--- src/rtl/fetch_pkg.sv ---
// Shared definitions for the instruction fetch slice: default widths, reset PC
// and the fetch FSM state encoding.
package fetch_pkg;

  localparam int unsigned FETCH_DATA_W   = 16;
  localparam int unsigned FETCH_ADDR_W   = 16;
  localparam int unsigned FETCH_RESET_PC = 0;

  typedef enum logic [1:0] {
    FETCH = 2'd0,
    HOLD  = 2'd1,
    FAULT = 2'd2
  } fetch_state_t;

endpackage

--- src/rtl/fetch_skid_buf.sv ---
// Two-entry FIFO of {pc, instr} between the fetch stage and decode.
// Entry 0 is always the head; flush empties it regardless of push/pop.
module fetch_skid_buf
  import fetch_pkg::*;
#(
  parameter int unsigned DATA_W = FETCH_DATA_W,
  parameter int unsigned ADDR_W = FETCH_ADDR_W
) (
  input  logic              clk,
  input  logic              reset,
  input  logic              push,
  input  logic              pop,
  input  logic              flush,
  input  logic [DATA_W-1:0] push_data,
  input  logic [ADDR_W-1:0] push_pc,
  output logic [1:0]        count,
  output logic              head_valid,
  output logic [DATA_W-1:0] head_data,
  output logic [ADDR_W-1:0] head_pc
);

  logic [DATA_W-1:0] data [2];
  logic [ADDR_W-1:0] pcs  [2];

  always_ff @(posedge clk or posedge reset) begin
    if (reset) begin
      count   <= '0;
      data[0] <= '0;
      data[1] <= '0;
      pcs[0]  <= '0;
      pcs[1]  <= '0;
    end else if (flush) begin
      count <= '0;
    end else begin
      unique case ({push, pop})
        2'b10: begin
          if (count == 2'd0) begin
            data[0] <= push_data;
            pcs[0]  <= push_pc;
            count   <= 2'd1;
          end else if (count == 2'd1) begin
            data[1] <= push_data;
            pcs[1]  <= push_pc;
            count   <= 2'd2;
          end
        end
        2'b01: begin
          data[0] <= data[1];
          pcs[0]  <= pcs[1];
          count   <= count - 2'd1;
        end
        2'b11: begin
          // Occupancy unchanged; with two entries the second slides to the head.
          if (count == 2'd2) begin
            data[0] <= data[1];
            pcs[0]  <= pcs[1];
            data[1] <= push_data;
            pcs[1]  <= push_pc;
          end else begin
            data[0] <= push_data;
            pcs[0]  <= push_pc;
          end
        end
        default: ;
      endcase
    end
  end

  assign head_valid = (count != 2'd0);
  assign head_data  = data[0];
  assign head_pc    = pcs[0];

endmodule

--- src/rtl/instr_fetch_unit.sv ---
// Fetch stage: owns the PC, drives InstrMemory, tracks the in-flight read and
// buffers returned words for decode. Optional FETCH_BOUNDS_CHECK_EN adds fetch_fault.
module instr_fetch_unit
  import fetch_pkg::*;
#(
  parameter int unsigned DATA_W   = FETCH_DATA_W,
  parameter int unsigned ADDR_W   = FETCH_ADDR_W,
  parameter int unsigned RESET_PC = FETCH_RESET_PC
`ifdef FETCH_BOUNDS_CHECK_EN
  , parameter int unsigned MEM_DEPTH = 128
`endif
) (
  input  logic              clk,
  input  logic              reset,
  output logic [ADDR_W-1:0] imem_addr,
  input  logic [DATA_W-1:0] imem_data,
  input  logic              redirect_valid,
  input  logic [ADDR_W-1:0] redirect_pc,
  output logic              instr_valid,
  output logic [DATA_W-1:0] instr,
  output logic [ADDR_W-1:0] instr_pc,
  input  logic              instr_ready
`ifdef FETCH_BOUNDS_CHECK_EN
  , output logic            fetch_fault
`endif
);

  fetch_state_t      state, state_n;
  logic [ADDR_W-1:0] pc, pc_n;
  logic              inflight, inflight_n;
  logic [ADDR_W-1:0] inflight_pc;
  logic [1:0]        count;
  logic [2:0]        occ;
  logic              pop, room, issue_ok, issue;
`ifdef FETCH_BOUNDS_CHECK_EN
  logic              oob, redir_oob;
`endif

  always_comb begin
    pop      = instr_valid & instr_ready;
    occ      = 3'(count) + 3'(inflight);
    room     = pop ? (occ < 3'd3) : (occ < 3'd2);
    // HOLD releases in the same cycle room appears, so a resumed stall keeps 1 instr/cycle.
    issue_ok = room && (state == FETCH || state == HOLD);
`ifdef FETCH_BOUNDS_CHECK_EN
    oob       = 32'(pc) >= MEM_DEPTH;
    redir_oob = 32'(redirect_pc) >= MEM_DEPTH;
    issue     = issue_ok && !oob;
`else
    issue     = issue_ok;
`endif
    state_n    = state;
    pc_n       = pc;
    inflight_n = 1'b0;
    if (redirect_valid) begin
      pc_n    = redirect_pc;
      state_n = FETCH;
`ifdef FETCH_BOUNDS_CHECK_EN
      if (state == FAULT && redir_oob) state_n = FAULT;
`endif
    end else begin
      if (issue) begin
        pc_n       = pc + ADDR_W'(1);
        inflight_n = 1'b1;
      end
`ifdef FETCH_BOUNDS_CHECK_EN
      if (issue_ok && oob) state_n = FAULT;
      else
`endif
      if (state == FETCH && !room) state_n = HOLD;
      else if (state == HOLD && room) state_n = FETCH;
    end
  end

  always_ff @(posedge clk or posedge reset) begin
    if (reset) begin
      state       <= FETCH;
      pc          <= ADDR_W'(RESET_PC);
      inflight    <= 1'b0;
      inflight_pc <= '0;
`ifdef FETCH_BOUNDS_CHECK_EN
      fetch_fault <= 1'b0;
`endif
    end else begin
      state    <= state_n;
      pc       <= pc_n;
      inflight <= inflight_n;
      if (issue) inflight_pc <= pc;
`ifdef FETCH_BOUNDS_CHECK_EN
      fetch_fault <= (state_n == FAULT);
`endif
    end
  end

  assign imem_addr = pc;

  fetch_skid_buf #(
    .DATA_W (DATA_W),
    .ADDR_W (ADDR_W)
  ) u_buf (
    .clk        (clk),
    .reset      (reset),
    .push       (inflight),
    .pop        (pop),
    .flush      (redirect_valid),
    .push_data  (imem_data),
    .push_pc    (inflight_pc),
    .count      (count),
    .head_valid (instr_valid),
    .head_data  (instr),
    .head_pc    (instr_pc)
  );

endmodule
--- config.mk ---
export PLATFORM = ihp-sg13g2
export DESIGN_NAME = instr_fetch_unit
export DESIGN_NICKNAME = d
export VERILOG_FILES = /design/src/rtl/fetch_pkg.sv /design/src/rtl/fetch_skid_buf.sv /design/src/rtl/instr_fetch_unit.sv
export SDC_FILE = /design/constraint.sdc
export NUM_CORES = 1
export LEC_CHECK = 0
export BUFFER_PORTS_ARGS = -buffer_cell sg13g2_buf_2
export CORE_MARGIN = 20
export CORE_UTILIZATION = 56
export DETAILED_ROUTE_END_ITERATION = 7
export PLACE_DENSITY = 0.82
export SLEW_MARGIN = 10
export SYNTH_ARGS = -nofsm -noshare
export SYNTH_HDL_FRONTEND = slang
export SYNTH_SLANG_ARGS = --single-unit
export TNS_END_PERCENT = 5
--- constraint.sdc ---
create_clock -name clk -period 2.7 [get_ports clk]
set_input_delay 0.135 -clock clk [delete_from_list [all_inputs] [get_ports clk]]
set_output_delay 0.135 -clock clk [all_outputs]
set_load 0.02 [all_outputs]
--- ihp-sg13g2_excerpts/config.mk ---
# Some lines of ihp-sg13g2/config.mk
# The design's config.mk overrides what is set with ?=.
export DONT_USE_CELLS += \
sg13g2_lgcp_1 \
sg13g2_sighold \
sg13g2_slgcp_1 \
sg13g2_dfrbp_2
export IO_PLACER_V ?= Metal2
export IO_PLACER_H ?= Metal3
export MIN_ROUTING_LAYER    ?= Metal2
export MAX_ROUTING_LAYER    ?= Metal5
--- ihp-sg13g2_excerpts/tech.lef ---
# Some lines of ihp-sg13g2/lef/sg13g2_tech.lef
LAYER Metal2
  TYPE ROUTING ;
  DIRECTION VERTICAL ;
  PITCH 0.48 ;
  WIDTH 0.20 ;
END Metal2
LAYER Metal3
  TYPE ROUTING ;
  DIRECTION HORIZONTAL ;
  PITCH 0.42 ;
  WIDTH 0.20 ;
END Metal3
LAYER Metal4
  TYPE ROUTING ;
  DIRECTION VERTICAL ;
  PITCH 0.48 ;
  WIDTH 0.20 ;
END Metal4
LAYER Metal5
  TYPE ROUTING ;
  DIRECTION HORIZONTAL ;
  PITCH 0.42 ;
  WIDTH 0.20 ;
END Metal5
# Some lines of ihp-sg13g2/lef/sg13g2_stdcell.lef
SITE CoreSite
  CLASS CORE ;
  SIZE 0.48 BY 3.78 ;
END CoreSite
--- ihp-sg13g2_excerpts/setRC.tcl ---
# Some lines of ihp-sg13g2/setRC.tcl
# kohm/um and pF/um, for estimates until the routed wires are extracted.
set_layer_rc -layer Metal2 -resistance 2.53519E-03 -capacitance 1.69121E-04
set_layer_rc -layer Metal3 -resistance 1.54329E-03 -capacitance 1.82832E-04
set_layer_rc -layer Metal4 -resistance 6.31424E-04 -capacitance 1.66454E-04
set_layer_rc -layer Metal5 -resistance 6.84051E-04 -capacitance 8.57431E-05
set_wire_rc -signal -resistance 2.07259E-03 -capacitance 1.73072E-04
set_wire_rc -clock -resistance 2.48603E-03 -capacitance 1.44812E-04
--- ihp-sg13g2_excerpts/cells.lib ---
/* An excerpt, not the whole library; the values are those that the flow read. It holds, for a
   selection of cell families, the type with the most instances after synthesis of the first run.
   Some cells of the worst setup path after synthesis of the first run are included. Delay tables
   are given for some arcs of that path, cut to the rows and columns near its slews and loads. Where
   several tables fit an arc's edges, the slowest sets its delay; tables that set no delay on this
   path are left out. The other tables are samples, cut to their first index points. Everything else
   is left out. */
/* ihp-sg13g2/lib/sg13g2_stdcell_typ_1p20V_25C.lib */
library (sg13g2_stdcell_typ_1p20V_25C) {
  delay_model : table_lookup;
  capacitive_load_unit (1,pf);
  leakage_power_unit : "1pW";
  time_unit : "1ns";
  voltage_unit : "1V";
  input_threshold_pct_fall : 50;
  input_threshold_pct_rise : 50;
  nom_temperature : 25;
  nom_voltage : 1.2;
  output_threshold_pct_fall : 50;
  output_threshold_pct_rise : 50;
  slew_lower_threshold_pct_fall : 20;
  slew_lower_threshold_pct_rise : 20;
  slew_upper_threshold_pct_fall : 80;
  slew_upper_threshold_pct_rise : 80;
  operating_conditions (sg13g2_stdcell_typ_1p20V_25C) {
    process : 1;
    temperature : 25;
    voltage : 1.2;
  }
  power_lut_template (POWER_7x7ds1) {
    variable_1 : input_transition_time;
    variable_2 : total_output_net_capacitance;
  }
  lu_table_template (TIMING_DELAY_7x7ds1) {
    variable_1 : input_net_transition;
    variable_2 : total_output_net_capacitance;
  }
  power_lut_template (passive_POWER_7x1ds1) {
    variable_1 : input_transition_time;
  }
  cell (sg13g2_and4_2) {
    area : 16.3296;
    pin (X) {
      direction : "output";
      function : "(A*B*C*D)";
      timing () {
        related_pin : "C";
        timing_sense : positive_unate;
        timing_type : combinational;
        cell_rise (TIMING_DELAY_7x7ds1) {
          index_1 ("0.0966, 0.174, 0.3294");
          index_2 ("0.001, 0.0468");
          values ( \
            "0.193103, 0.292539", \
            "0.216531, 0.317117", \
            "0.254728, 0.358528" \
          );
        }
      }
    }
    pin (A) {
      direction : "input";
      capacitance : 0.00237367;
    }
    pin (B) {
      direction : "input";
      capacitance : 0.00249258;
    }
    pin (C) {
      direction : "input";
      capacitance : 0.00249039;
    }
    pin (D) {
      direction : "input";
      capacitance : 0.0024971;
    }
  }
  cell (sg13g2_dfrbpq_1) {
    area : 48.9888;
    cell_leakage_power : 510.516;
    pin (Q) {
      direction : "output";
      function : "IQ";
    }
    pin (CLK) {
      direction : "input";
      capacitance : 0.00276968;
      internal_power () {
        rise_power (passive_POWER_7x1ds1) {
          index_1 ("0.0186, 0.0966");
          values ( \
            "0.0110468, 0.0106605" \
          );
        }
      }
    }
    pin (D) {
      direction : "input";
      capacitance : 0.00141962;
    }
    pin (RESET_B) {
      direction : "input";
      capacitance : 0.00508666;
    }
    ff (IQ,IQN) {
      clear : "RESET_B'";
      clocked_on : "CLK";
      next_state : "D";
    }
  }
  cell (sg13g2_nand2_1) {
    area : 7.2576;
    cell_leakage_power : 81.2456;
    pin (Y) {
      direction : "output";
      function : "!(A*B)";
    }
    pin (A) {
      direction : "input";
      capacitance : 0.00288593;
    }
    pin (B) {
      direction : "input";
      capacitance : 0.00297812;
    }
  }
  cell (sg13g2_nand4_1) {
    area : 10.8864;
    pin (Y) {
      direction : "output";
      function : "!(A*B*C*D)";
      timing () {
        related_pin : "B";
        timing_sense : negative_unate;
        timing_type : combinational;
        cell_fall (TIMING_DELAY_7x7ds1) {
          index_1 ("0.0186, 0.0966, 0.174");
          index_2 ("0.001, 0.0234, 0.039");
          values ( \
            "0.0712232, 0.249198, 0.371532", \
            "0.0971045, 0.281225, 0.404159", \
            "0.115536, 0.311595, 0.435433" \
          );
        }
      }
    }
    pin (A) {
      direction : "input";
      capacitance : 0.00287103;
    }
    pin (B) {
      direction : "input";
      capacitance : 0.00301034;
    }
    pin (C) {
      direction : "input";
      capacitance : 0.00302907;
    }
    pin (D) {
      direction : "input";
      capacitance : 0.00299934;
    }
  }
  cell (sg13g2_nor4_1) {
    area : 10.8864;
    pin (Y) {
      direction : "output";
      function : "!(A+B+C+D)";
      timing () {
        related_pin : "C";
        timing_sense : negative_unate;
        timing_type : combinational;
        cell_rise (TIMING_DELAY_7x7ds1) {
          index_1 ("0.0186, 0.0966, 0.174");
          index_2 ("0.001, 0.0234, 0.039");
          values ( \
            "0.0976314, 0.364548, 0.54786", \
            "0.121566, 0.390387, 0.574334", \
            "0.138547, 0.414868, 0.598958" \
          );
        }
      }
    }
    pin (A) {
      direction : "input";
      capacitance : 0.00298675;
    }
    pin (B) {
      direction : "input";
      capacitance : 0.003003;
    }
    pin (C) {
      direction : "input";
      capacitance : 0.00297233;
    }
    pin (D) {
      direction : "input";
      capacitance : 0.00283259;
    }
  }
  cell (sg13g2_o21ai_1) {
    area : 9.072;
    cell_leakage_power : 126.64;
    pin (Y) {
      direction : "output";
      function : "!((A1+A2)*B1)";
      timing () {
        related_pin : "A2";
        timing_sense : negative_unate;
        timing_type : combinational;
        cell_fall (TIMING_DELAY_7x7ds1) {
          index_1 ("0.0186, 0.0966");
          index_2 ("0.001, 0.0234");
          values ( \
            "0.0393224, 0.133673", \
            "0.0625656, 0.168741" \
          );
        }
      }
      internal_power () {
        related_pin : "B1";
        rise_power (POWER_7x7ds1) {
          index_1 ("0.0186, 0.0966");
          index_2 ("0.001, 0.0234");
          values ( \
            "0.00172614, 0.00224959", \
            "0.00156982, 0.00200902" \
          );
        }
      }
    }
    pin (A1) {
      direction : "input";
      capacitance : 0.00337155;
    }
    pin (A2) {
      direction : "input";
      capacitance : 0.0033406;
    }
    pin (B1) {
      direction : "input";
      capacitance : 0.00320963;
    }
  }
  cell (sg13g2_xnor2_1) {
    area : 14.5152;
    pin (Y) {
      direction : "output";
      function : "!(A^B)";
      timing () {
        related_pin : "B";
        timing_sense : positive_unate;
        timing_type : combinational;
        when : "A";
        cell_rise (TIMING_DELAY_7x7ds1) {
          index_1 ("0.0966, 0.174");
          index_2 ("0.001, 0.0234, 0.039");
          values ( \
            "0.100331, 0.168662, 0.211868", \
            "0.121679, 0.190904, 0.234317" \
          );
        }
      }
    }
    pin (A) {
      direction : "input";
      capacitance : 0.00562179;
    }
    pin (B) {
      direction : "input";
      capacitance : 0.00508831;
    }
  }
}
# [The excerpt's cells in the synthesized netlist of the first run]
[synth_cells_by_type] cell_type="dfrbpq_1" n=99 area_um2=4849.9
[synth_cells_by_type] cell_type="nand2_1" n=58 area_um2=420.9
[synth_cells_by_type] cell_type="o21ai_1" n=51 area_um2=462.7
[synth_cells_by_type] cell_type="xnor2_1" n=4 area_um2=58.1
[synth_cells_by_type] cell_type="nand4_1" n=4 area_um2=43.5
[synth_cells_by_type] cell_type="nor4_1" n=3 area_um2=32.7
[synth_cells_by_type] cell_type="and4_2" n=1 area_um2=16.3
[synth_cells_by_type] cell_type="types not in the excerpt (22)" n=219 area_um2=2454.9
[synth_cells_by_type] cell_type="all cells" n=439 area_um2=8339.0

# [Worst setup path after synthesis of the first run, arc by arc]
# No wires, ideal clock.
[synth_path_start] kind="reg2reg" launch_clk_at_ns=0.0000
[synth_path_arcs] cell_type="dfrbpq_1" pins="CLK->Q" edges="rise->rise" in_slew_ns=0.0000 output_load_pF=0.0341 cell_delay_ns=0.2421 out_arrival_ns=0.2421
[synth_path_arcs] cell_type="and4_2" pins="C->X" edges="rise->rise" in_slew_ns=0.1458 output_load_pF=0.0113 cell_delay_ns=0.2306 out_arrival_ns=0.4726
[synth_path_arcs] cell_type="nand4_1" pins="B->Y" edges="rise->fall" in_slew_ns=0.0604 output_load_pF=0.0115 cell_delay_ns=0.1699 out_arrival_ns=0.6425
[synth_path_arcs] cell_type="nor4_1" pins="C->Y" edges="fall->rise" in_slew_ns=0.1623 output_load_pF=0.0051 cell_delay_ns=0.1865 out_arrival_ns=0.8290
[synth_path_arcs] cell_type="xnor2_1" pins="B->Y" edges="rise->rise" in_slew_ns=0.1597 output_load_pF=0.0035 cell_delay_ns=0.1255 out_arrival_ns=0.9545
[synth_path_arcs] cell_type="o21ai_1" pins="A2->Y" edges="rise->fall" in_slew_ns=0.0826 output_load_pF=0.0014 cell_delay_ns=0.0604 out_arrival_ns=1.0149
[synth_capture] t_arrival_ns=1.0149 required_time_ns=2.5737 path_slack_ns=1.5588

==> results by group, run 1 <==
Global route
  • All-Layer GR Usage: 0.07654
  • Number of global-route vias before repair: 3,538
  • Initial antenna violation count: 0
  • First-pass GRT wire length: 22,850 um
  • Global route overflow: 0
  • Largest net degree at the start of global routing: 17

Die
  • Die Y: 162.0 um
  • Core area: 14,230 sq um
  • Std-Cell Rows: 31
  • Chip Width: 162.0 um
  • Io pins: 85
  • Initial core utilization: 0.5860
  • N_taps: 0
  • Die area: 26,250 sq um

Clock network
  • H-tree Lvls: 4
  • Setup bufs post-CTS: 0
  • TritonCTS Buffers: 17
  • CTS clk-pin slew, worst paths: 0.04 ns
  • Root Driver: buf_4
  • Hold-fix buffers, CTS: 26
  • Post-cts gate resize count: 0
  • Clk sinks: 99
  • Buffer levels on the longest clock path: 2
  • CTS tree: done
  • Clock Latency Late Sink: approximately 0.34 ns

Power and ir drop
  • Int Pwr: 0.003291 W
  • Combinational power share: 0.157
  • NetSw: 0.0008348 W
  • Power density over cell area: 415.9 nW/um^2
  • Clk pwr share: 0.199
  • Sequential group share of total power: 0.644
  • Peak VDD IR: 4.269 mV
  • Sw Share: 0.2023
  • Leakage power total: approximately 350 nW

Setup path
  • CP endpoint kind: register
  • Crit Reg-Reg Endpoint: u_buf.head_data[10]
  • Worst reg-to-reg path cell count: 9
  • Setup CP Type: reg -> reg
  • Crit-path leading delay family: buffers and inverters
  • RR Startpoint: u_buf.count[1]
  • R2r setup slk: 1.14 ns
  • Worst path bufs/invs: 4
  • Worst path arrival time: 1.78 ns
  • Crit-path max cell delay: 0.25 ns
  • CP cell instances: or2_1 > mux2_1 > nand2b_1 > buf_1 > buf_1 > buf_1 > buf_1 > nand2_1 > o21ai_1
  • Slowest-stage cell, CP: dfrbpq_1
  • Data required, critical path: 2.91 ns
  • Max FO, Critical Path: 8
  • Critical Path Source Type: register
  • Most frequent cell on the critical path: buf_1

Synthesis
  • Cells after synthesis: 439
  • Ys Warns: 1
  • Flops & latches, synth: between 90 and 100
  • Post-synthesis sequential area ratio: 0.5816
  • Cell Area, Synth: 8339 sq um
  • Syn_nets: 475
  • Yosys cell types: 29
  • Mapped Avg Cell Area: 19.00 sq um

Routing
  • Routed Antenna Nets: 0
  • Metal3 WL post-DR: 6477 um
  • First-pass DRT Iterations: 4
  • Vias: 3,358
  • Metal2 Routed Length: 7816 um
  • Drt initial violations: about 150
  • Drt wl/cell: between 20 and 30 um
  • Routed wire length: 14,540 um
  • DRC Markers: 0
  • Vias per cell: 5.860
  • Metal4 wire len: approximately 240 um

Layout
  • # nets final: between 500 and 600
  • Util after Layout: 0.6972
  • Number of inserted diodes: 0
  • Most common cell after layout, fill and taps aside: dfrbpq_1
  • Fraction of layout cells with a size suffix above 1: 0.1815
  • Syn-to-layout area delta: 18.97%
  • Final Instance Area: approximately 9900 sq um
  • Commonest non-fill, non-tap cells in the layout: dfrbpq_1, buf_2, nand2_1, o21ai_1, buf_1
  • Fill count: 607
  • Multi-input gate area in the final layout: 2977 sq um
  • Reg area: 4850 sq um

Worst hold path
  • Hold endpoint: u_buf.data[15]
  • Hold WC Path Type: in -> reg
  • Hold depth: 2
  • Hold wc startpoint: imem_data[15]

Timing
  • Worst Skew: between 0.006 and 0.007 ns
  • Max Transition Viols Final: 0
  • RSZ-0062 raised after global routing: no
  • Slew headroom: 0.8424
  • Max-fanout violation count: 1
  • Setup tns final: 0 ns
  • Fin Hold WS: 0.02581 ns
  • Period utilization: 0.5792
  • Final worst slack: 1.136 ns
  • Setup violators final: 0
  • F_max: 639.5 MHz
  • Min Tclk post-route: 1.564 ns
  • Worst-Margin Slew: 0.3953 ns
  • Hold Vio Cnt, Final: 0

Placed design
  • Placed instance area: 8952 sq um
  • Pre-CTS setup slack: 1.182 ns
  • Hpwl dp: 11,010 um
  • IO Port Bufs: 84
  • Last weighted congestion value of the routability-driven placer: 0.5230

Job
  • Max Cap Viol: 0

Run status
  • Status: complete, but fails checks
  • Violated checks: fanout limit
[area by class of cell]
class / count / area share
inverters: 4 / 0.002195
repair buffers: 162 / 0.1622
multi-input cells: 278 / 0.3001
clock inverters: 13 / 0.007132
flip-flops and latches: 99 / 0.4888
clock buffers: 17 / 0.03950
[power by group through the flow]
stage	registers (W)	clock network [W]	logic, W
2_1_floorplan	0.00265	0	0.000455
5_1_grt	0.00269	0.000890	0.000713
4_1_cts	0.00266	0.000834	0.000650
3_5_place_dp	0.00268	0	0.000623
3_3_place_gp	0.00267	0	0.000603
6_report	0.00266	0.000820	0.000647
[synth_stat cells (all sizes together)]
library cell	n	share of area
a21o	1	0.0015
a21oi	36	0.039
a221oi	1	0.0017
and2	36	0.039
and3	2	0.0030
and4	3	0.0054
buf	56	0.055
dfrbpq	99	0.58
dlygate4sd2	2	0.0035
inv	4	0.0026
mux2	47	0.10
nand2	58	0.050
nand2b	3	0.0033
nand3	10	0.011
nand4	4	0.0052
nor2	2	0.0017
nor2b	1	0.0011
nor3	2	0.0022
nor4	3	0.0039
o21ai	51	0.055
or2	2	0.0022
xnor2	4	0.0070
xor2	12	0.021
[worst max path at each step]
stage               depth (start not counted)                  end  slack (ns)            from
CTS                                         9  u_buf.head_data[10]        1.16  u_buf.count[1]
floorplan                                   1         imem_addr[0]        0.65           reset
detailed placement                          7        u_buf.data[5]        1.18     instr_ready
global route                                9  u_buf.head_data[10]        1.02  u_buf.count[1]
global placement                            9  u_buf.head_data[10]        1.26  u_buf.count[1]
finish                                      9  u_buf.head_data[10]        1.14  u_buf.count[1]
[state kept, by name, summed over array words and instances, names as in the netlist]
register         cells
u_buf.head_data     16
inflight_pc         16
u_buf.head_pc       16
inflight             1
imem_addr           16
u_buf.data          16
u_buf.count          2
u_buf.pcs           16
[per-stage QoR]
stage,power (W),cells
floorplan,0.003101,439
global placement,0.003270,512
detailed placement,0.003304,512
global route,0.004294,573
CTS,0.004145,568
finish,0.004126,573
[routing by layer]
metal | vias to the layer above | track usage | part of all wire
Metal5 | - | 0 | 0
Metal4 | 0 | 0.0005221 | 0.017
Metal3 | 60 | 0.1211 | 0.45
Metal2 | 1494 | 0.1930 | 0.54
Metal1 | 1804 | - | -
[cell families (layout without fill, tap and decap cells)]
| family | after synthesis | count (layout) | share of synthesized area |
|---|---|---|---|
| simple gates | 126 | 126 | 0.1288 |
| flops | 99 | 99 | 0.5816 |
| compound gates | 89 | 89 | 0.09791 |
| buf+inv | 62 | 196 | 0.06136 |
| mux | 47 | 47 | 0.1025 |
| xor+xnor | 16 | 16 | 0.02785 |
Note: power is estimated with default switching activity, not from simulation.
==> run 2: changes to the inputs <==
--- a/config.mk
+++ b/config.mk
@@ -7,9 +7,9 @@
 export LEC_CHECK = 0
 export BUFFER_PORTS_ARGS = -buffer_cell sg13g2_buf_2
 export CORE_MARGIN = 20
-export CORE_UTILIZATION = 56
+export CORE_UTILIZATION = 50
 export DETAILED_ROUTE_END_ITERATION = 7
-export PLACE_DENSITY = 0.82
+export PLACE_DENSITY = 0.77
 export SLEW_MARGIN = 10
 export SYNTH_ARGS = -nofsm -noshare
 export SYNTH_HDL_FRONTEND = slang
==> constraint.sdc (replaced) <==
create_clock -name clk -period 1.4 [get_ports clk]
set_input_delay 0.07 -clock clk [delete_from_list [all_inputs] [get_ports clk]]
set_output_delay 0.07 -clock clk [all_outputs]
set_load 0.02 [all_outputs]
==> run 2 against run 1 <==
Compared with the run above: the run still ends with fanout limit unresolved; sequential power increased by 92%; hold slack got worse by 0.0047 ns; worst setup slack got worse by 0.98 ns; critical path type unchanged.
==> results by group, run 2 (same netlist as run 1, synthesis figures left out) <==
Placed design
  • Hpwl dp: 11,030 um (+0.19%)
  • Pre-CTS setup slack: 0.1532 ns (-1.029 ns)
  • Last weighted congestion value of the routability-driven placer: 0.5395 (+3.2%)
  • IO Port Bufs: 84 (unchanged)

Setup path
  • Crit-path leading delay family: simple AND/OR/NAND/NOR gates
  • Crit path from: inflight
  • R2r setup slk: 0.15 ns (-0.98 ns)
  • Setup CP Type: reg -> reg
  • Worst reg-to-reg path cell count: 5 (-4)
  • Worst path bufs/invs: 1 (-3)
  • RR Startpoint: inflight
  • Worst path arrival time: 1.46 ns (-0.32 ns)
  • Slowest-stage cell, CP: dfrbpq_1
  • Crit Reg-Reg Endpoint: inflight_pc[13]
  • Max FO, Critical Path: 8 (unchanged)
  • Crit-path max cell delay: 0.24 ns (about the same)
  • Most frequent cell on the critical path: nand2_1
  • Critical Path Source Type: register
  • Data required, critical path: 1.61 ns (-1.30 ns)
  • CP endpoint kind: register
  • CP cell instances: nand2b_1 > nand2_1 > nand2_1 > buf_1 > mux2_1

Timing
  • Fin Hold WS: 0.02112 ns (-0.004686 ns)
  • Max Transition Viols Final: 0 (unchanged)
  • Min Tclk post-route: 1.246 ns (-0.3173 ns)
  • Setup tns final: 0 ns (unchanged)
  • RSZ-0062 raised after global routing: no
  • Worst Skew: 0.005783 ns (-0.0008711 ns)
  • Max-fanout violation count: 1 (unchanged)
  • Final worst slack: 0.1535 ns (-0.9827 ns)
  • Worst-Margin Slew: 0.2423 ns (-0.1529 ns)
  • F_max: 802.3 MHz (+25%)
  • Setup violators final: 0 (unchanged)
  • Hold Vio Cnt, Final: 0 (unchanged)
  • Period utilization: 0.8904 (+0.3112)
  • Slew headroom: 0.9033 (+0.06099)

Clock network
  • Hold-fix buffers, CTS: 32 (+23%)
  • H-tree Lvls: 4 (unchanged)
  • Clk sinks: 99 (unchanged)
  • Clock Latency Late Sink: 0.33 ns (about the same)
  • Root Driver: buf_4
  • TritonCTS Buffers: 17 (unchanged)
  • CTS clk-pin slew, worst paths: 0.04 ns (about the same)
  • Setup bufs post-CTS: 0 (unchanged)
  • Buffer levels on the longest clock path: 2 (unchanged)
  • Post-cts gate resize count: 0 (unchanged)
  • CTS tree: done

Global route
  • Initial antenna violation count: 0 (unchanged)
  • Largest net degree at the start of global routing: 17 (unchanged)
  • Global route overflow: 0 (unchanged)
  • All-Layer GR Usage: 0.06859 (-0.007948)
  • Number of global-route vias before repair: 3,612 (+2.1%)
  • First-pass GRT wire length: 22,740 um (-0.50%)

Layout
  • Commonest non-fill, non-tap cells in the layout: dfrbpq_1, buf_2, nand2_1, o21ai_1, buf_1
  • Number of inserted diodes: 0 (unchanged)
  • # nets final: 613 (+2.5%)
  • Fraction of layout cells with a size suffix above 1: 0.1956 (+0.01408)
  • Syn-to-layout area delta: 21.00%
  • Most common cell after layout, fill and taps aside: dfrbpq_1
  • Util after Layout: 0.6288 (-0.06839)

Die
  • Die Y: 169.1 um (+4.4%)
  • Chip Width: 169.1 um (+4.4%)
  • Io pins: 85 (unchanged)
  • Initial core utilization: 0.5197 (-0.06633)
  • Std-Cell Rows: 33 (+6.5%)
  • Die area: 28,610 sq um (+9.0%)
  • N_taps: 0 (unchanged)
  • Core area: 16,050 sq um (+13%)

Routing
  • Vias: 3,374 (+0.48%)
  • Vias per cell: 5.738 (-2.1%)
  • Metal4 wire len: 102 um (-58%)
  • Routed wire length: 14,360 um (-1.2%)
  • Max Used Layer: Metal4
  • Drt wl/cell: 24.43 um (-3.7%)
  • Metal3 WL post-DR: 6935 um (+7.1%)
  • Routed Antenna Nets: 0 (unchanged)
  • Metal2 Routed Length: 7325 um (-6.3%)
  • DRC Markers: 0 (unchanged)
  • First-pass DRT Iterations: 4 (unchanged)
  • Drt initial violations: 134 (-8.2%)

Worst hold path
  • Hold WC Path Type: in -> async

Power and ir drop
  • Power density over cell area: 788.6 nW/um^2 (+90%)
  • Peak VDD IR: 5.893 mV (+38%)
  • Leakage power total: 446.7 nW (+27%)

Job
  • Max Cap Viol: 0 (unchanged)

Run status
  • Status: complete, but fails checks
  • Violated checks: fanout limit
==> run 2: routing by layer <==
layer / global-route usage / vias to the layer above
Metal1: - / 1833
Metal5: 0 / -
Metal4: 0 / 0
Metal2: 0.1636 / 1509
Metal3: 0.1160 / 32
==> run 2: worst max path at each step <==
| stage | end | cells after the start | slack (ns) |
|---|---|---|---|
| 5_1_grt | inflight_pc[10] | 5 | 0.04 |
| 2_1_floorplan | imem_addr[0] | 1 | 0.26 |
| 4_1_cts | imem_addr[15] | 5 | 0.14 |
| 3_5_place_dp | imem_addr[15] | 5 | 0.15 |
| 3_3_place_gp | imem_addr[14] | 5 | 0.20 |
| 6_report | inflight_pc[13] | 5 | 0.15 |
==> run 2: through the flow <==
step / power, W / std cells / instance area [sq um]
6_report: 0.007957 / 588 / 10090
5_1_grt: 0.008273 / 588 / 10090
4_1_cts: 0.008019 / 588 / 10090
3_5_place_dp: 0.006382 / 526 / 9105
3_3_place_gp: 0.006329 / 526 / 9105
2_1_floorplan: 0.005967 / 439 / 8341
==> run 2: power by group <==
part           total [W]  internal (W)  switching [W]
Clock            0.00157      0.000889       0.000684
Combinational    0.00126      0.000640       0.000624
Sequential       0.00512       0.00483       0.000286
==> run 2: layout make-up <==
cell class | instances | area, sq um
clock buffer | 17 | 391.9
clock inverter | 13 | 70.76
fill | 780 | 5957
inverter | 4 | 23.59
multi-input combinational | 278 | 2977
sequential | 99 | 4850
timing repair buffer | 177 | 1776
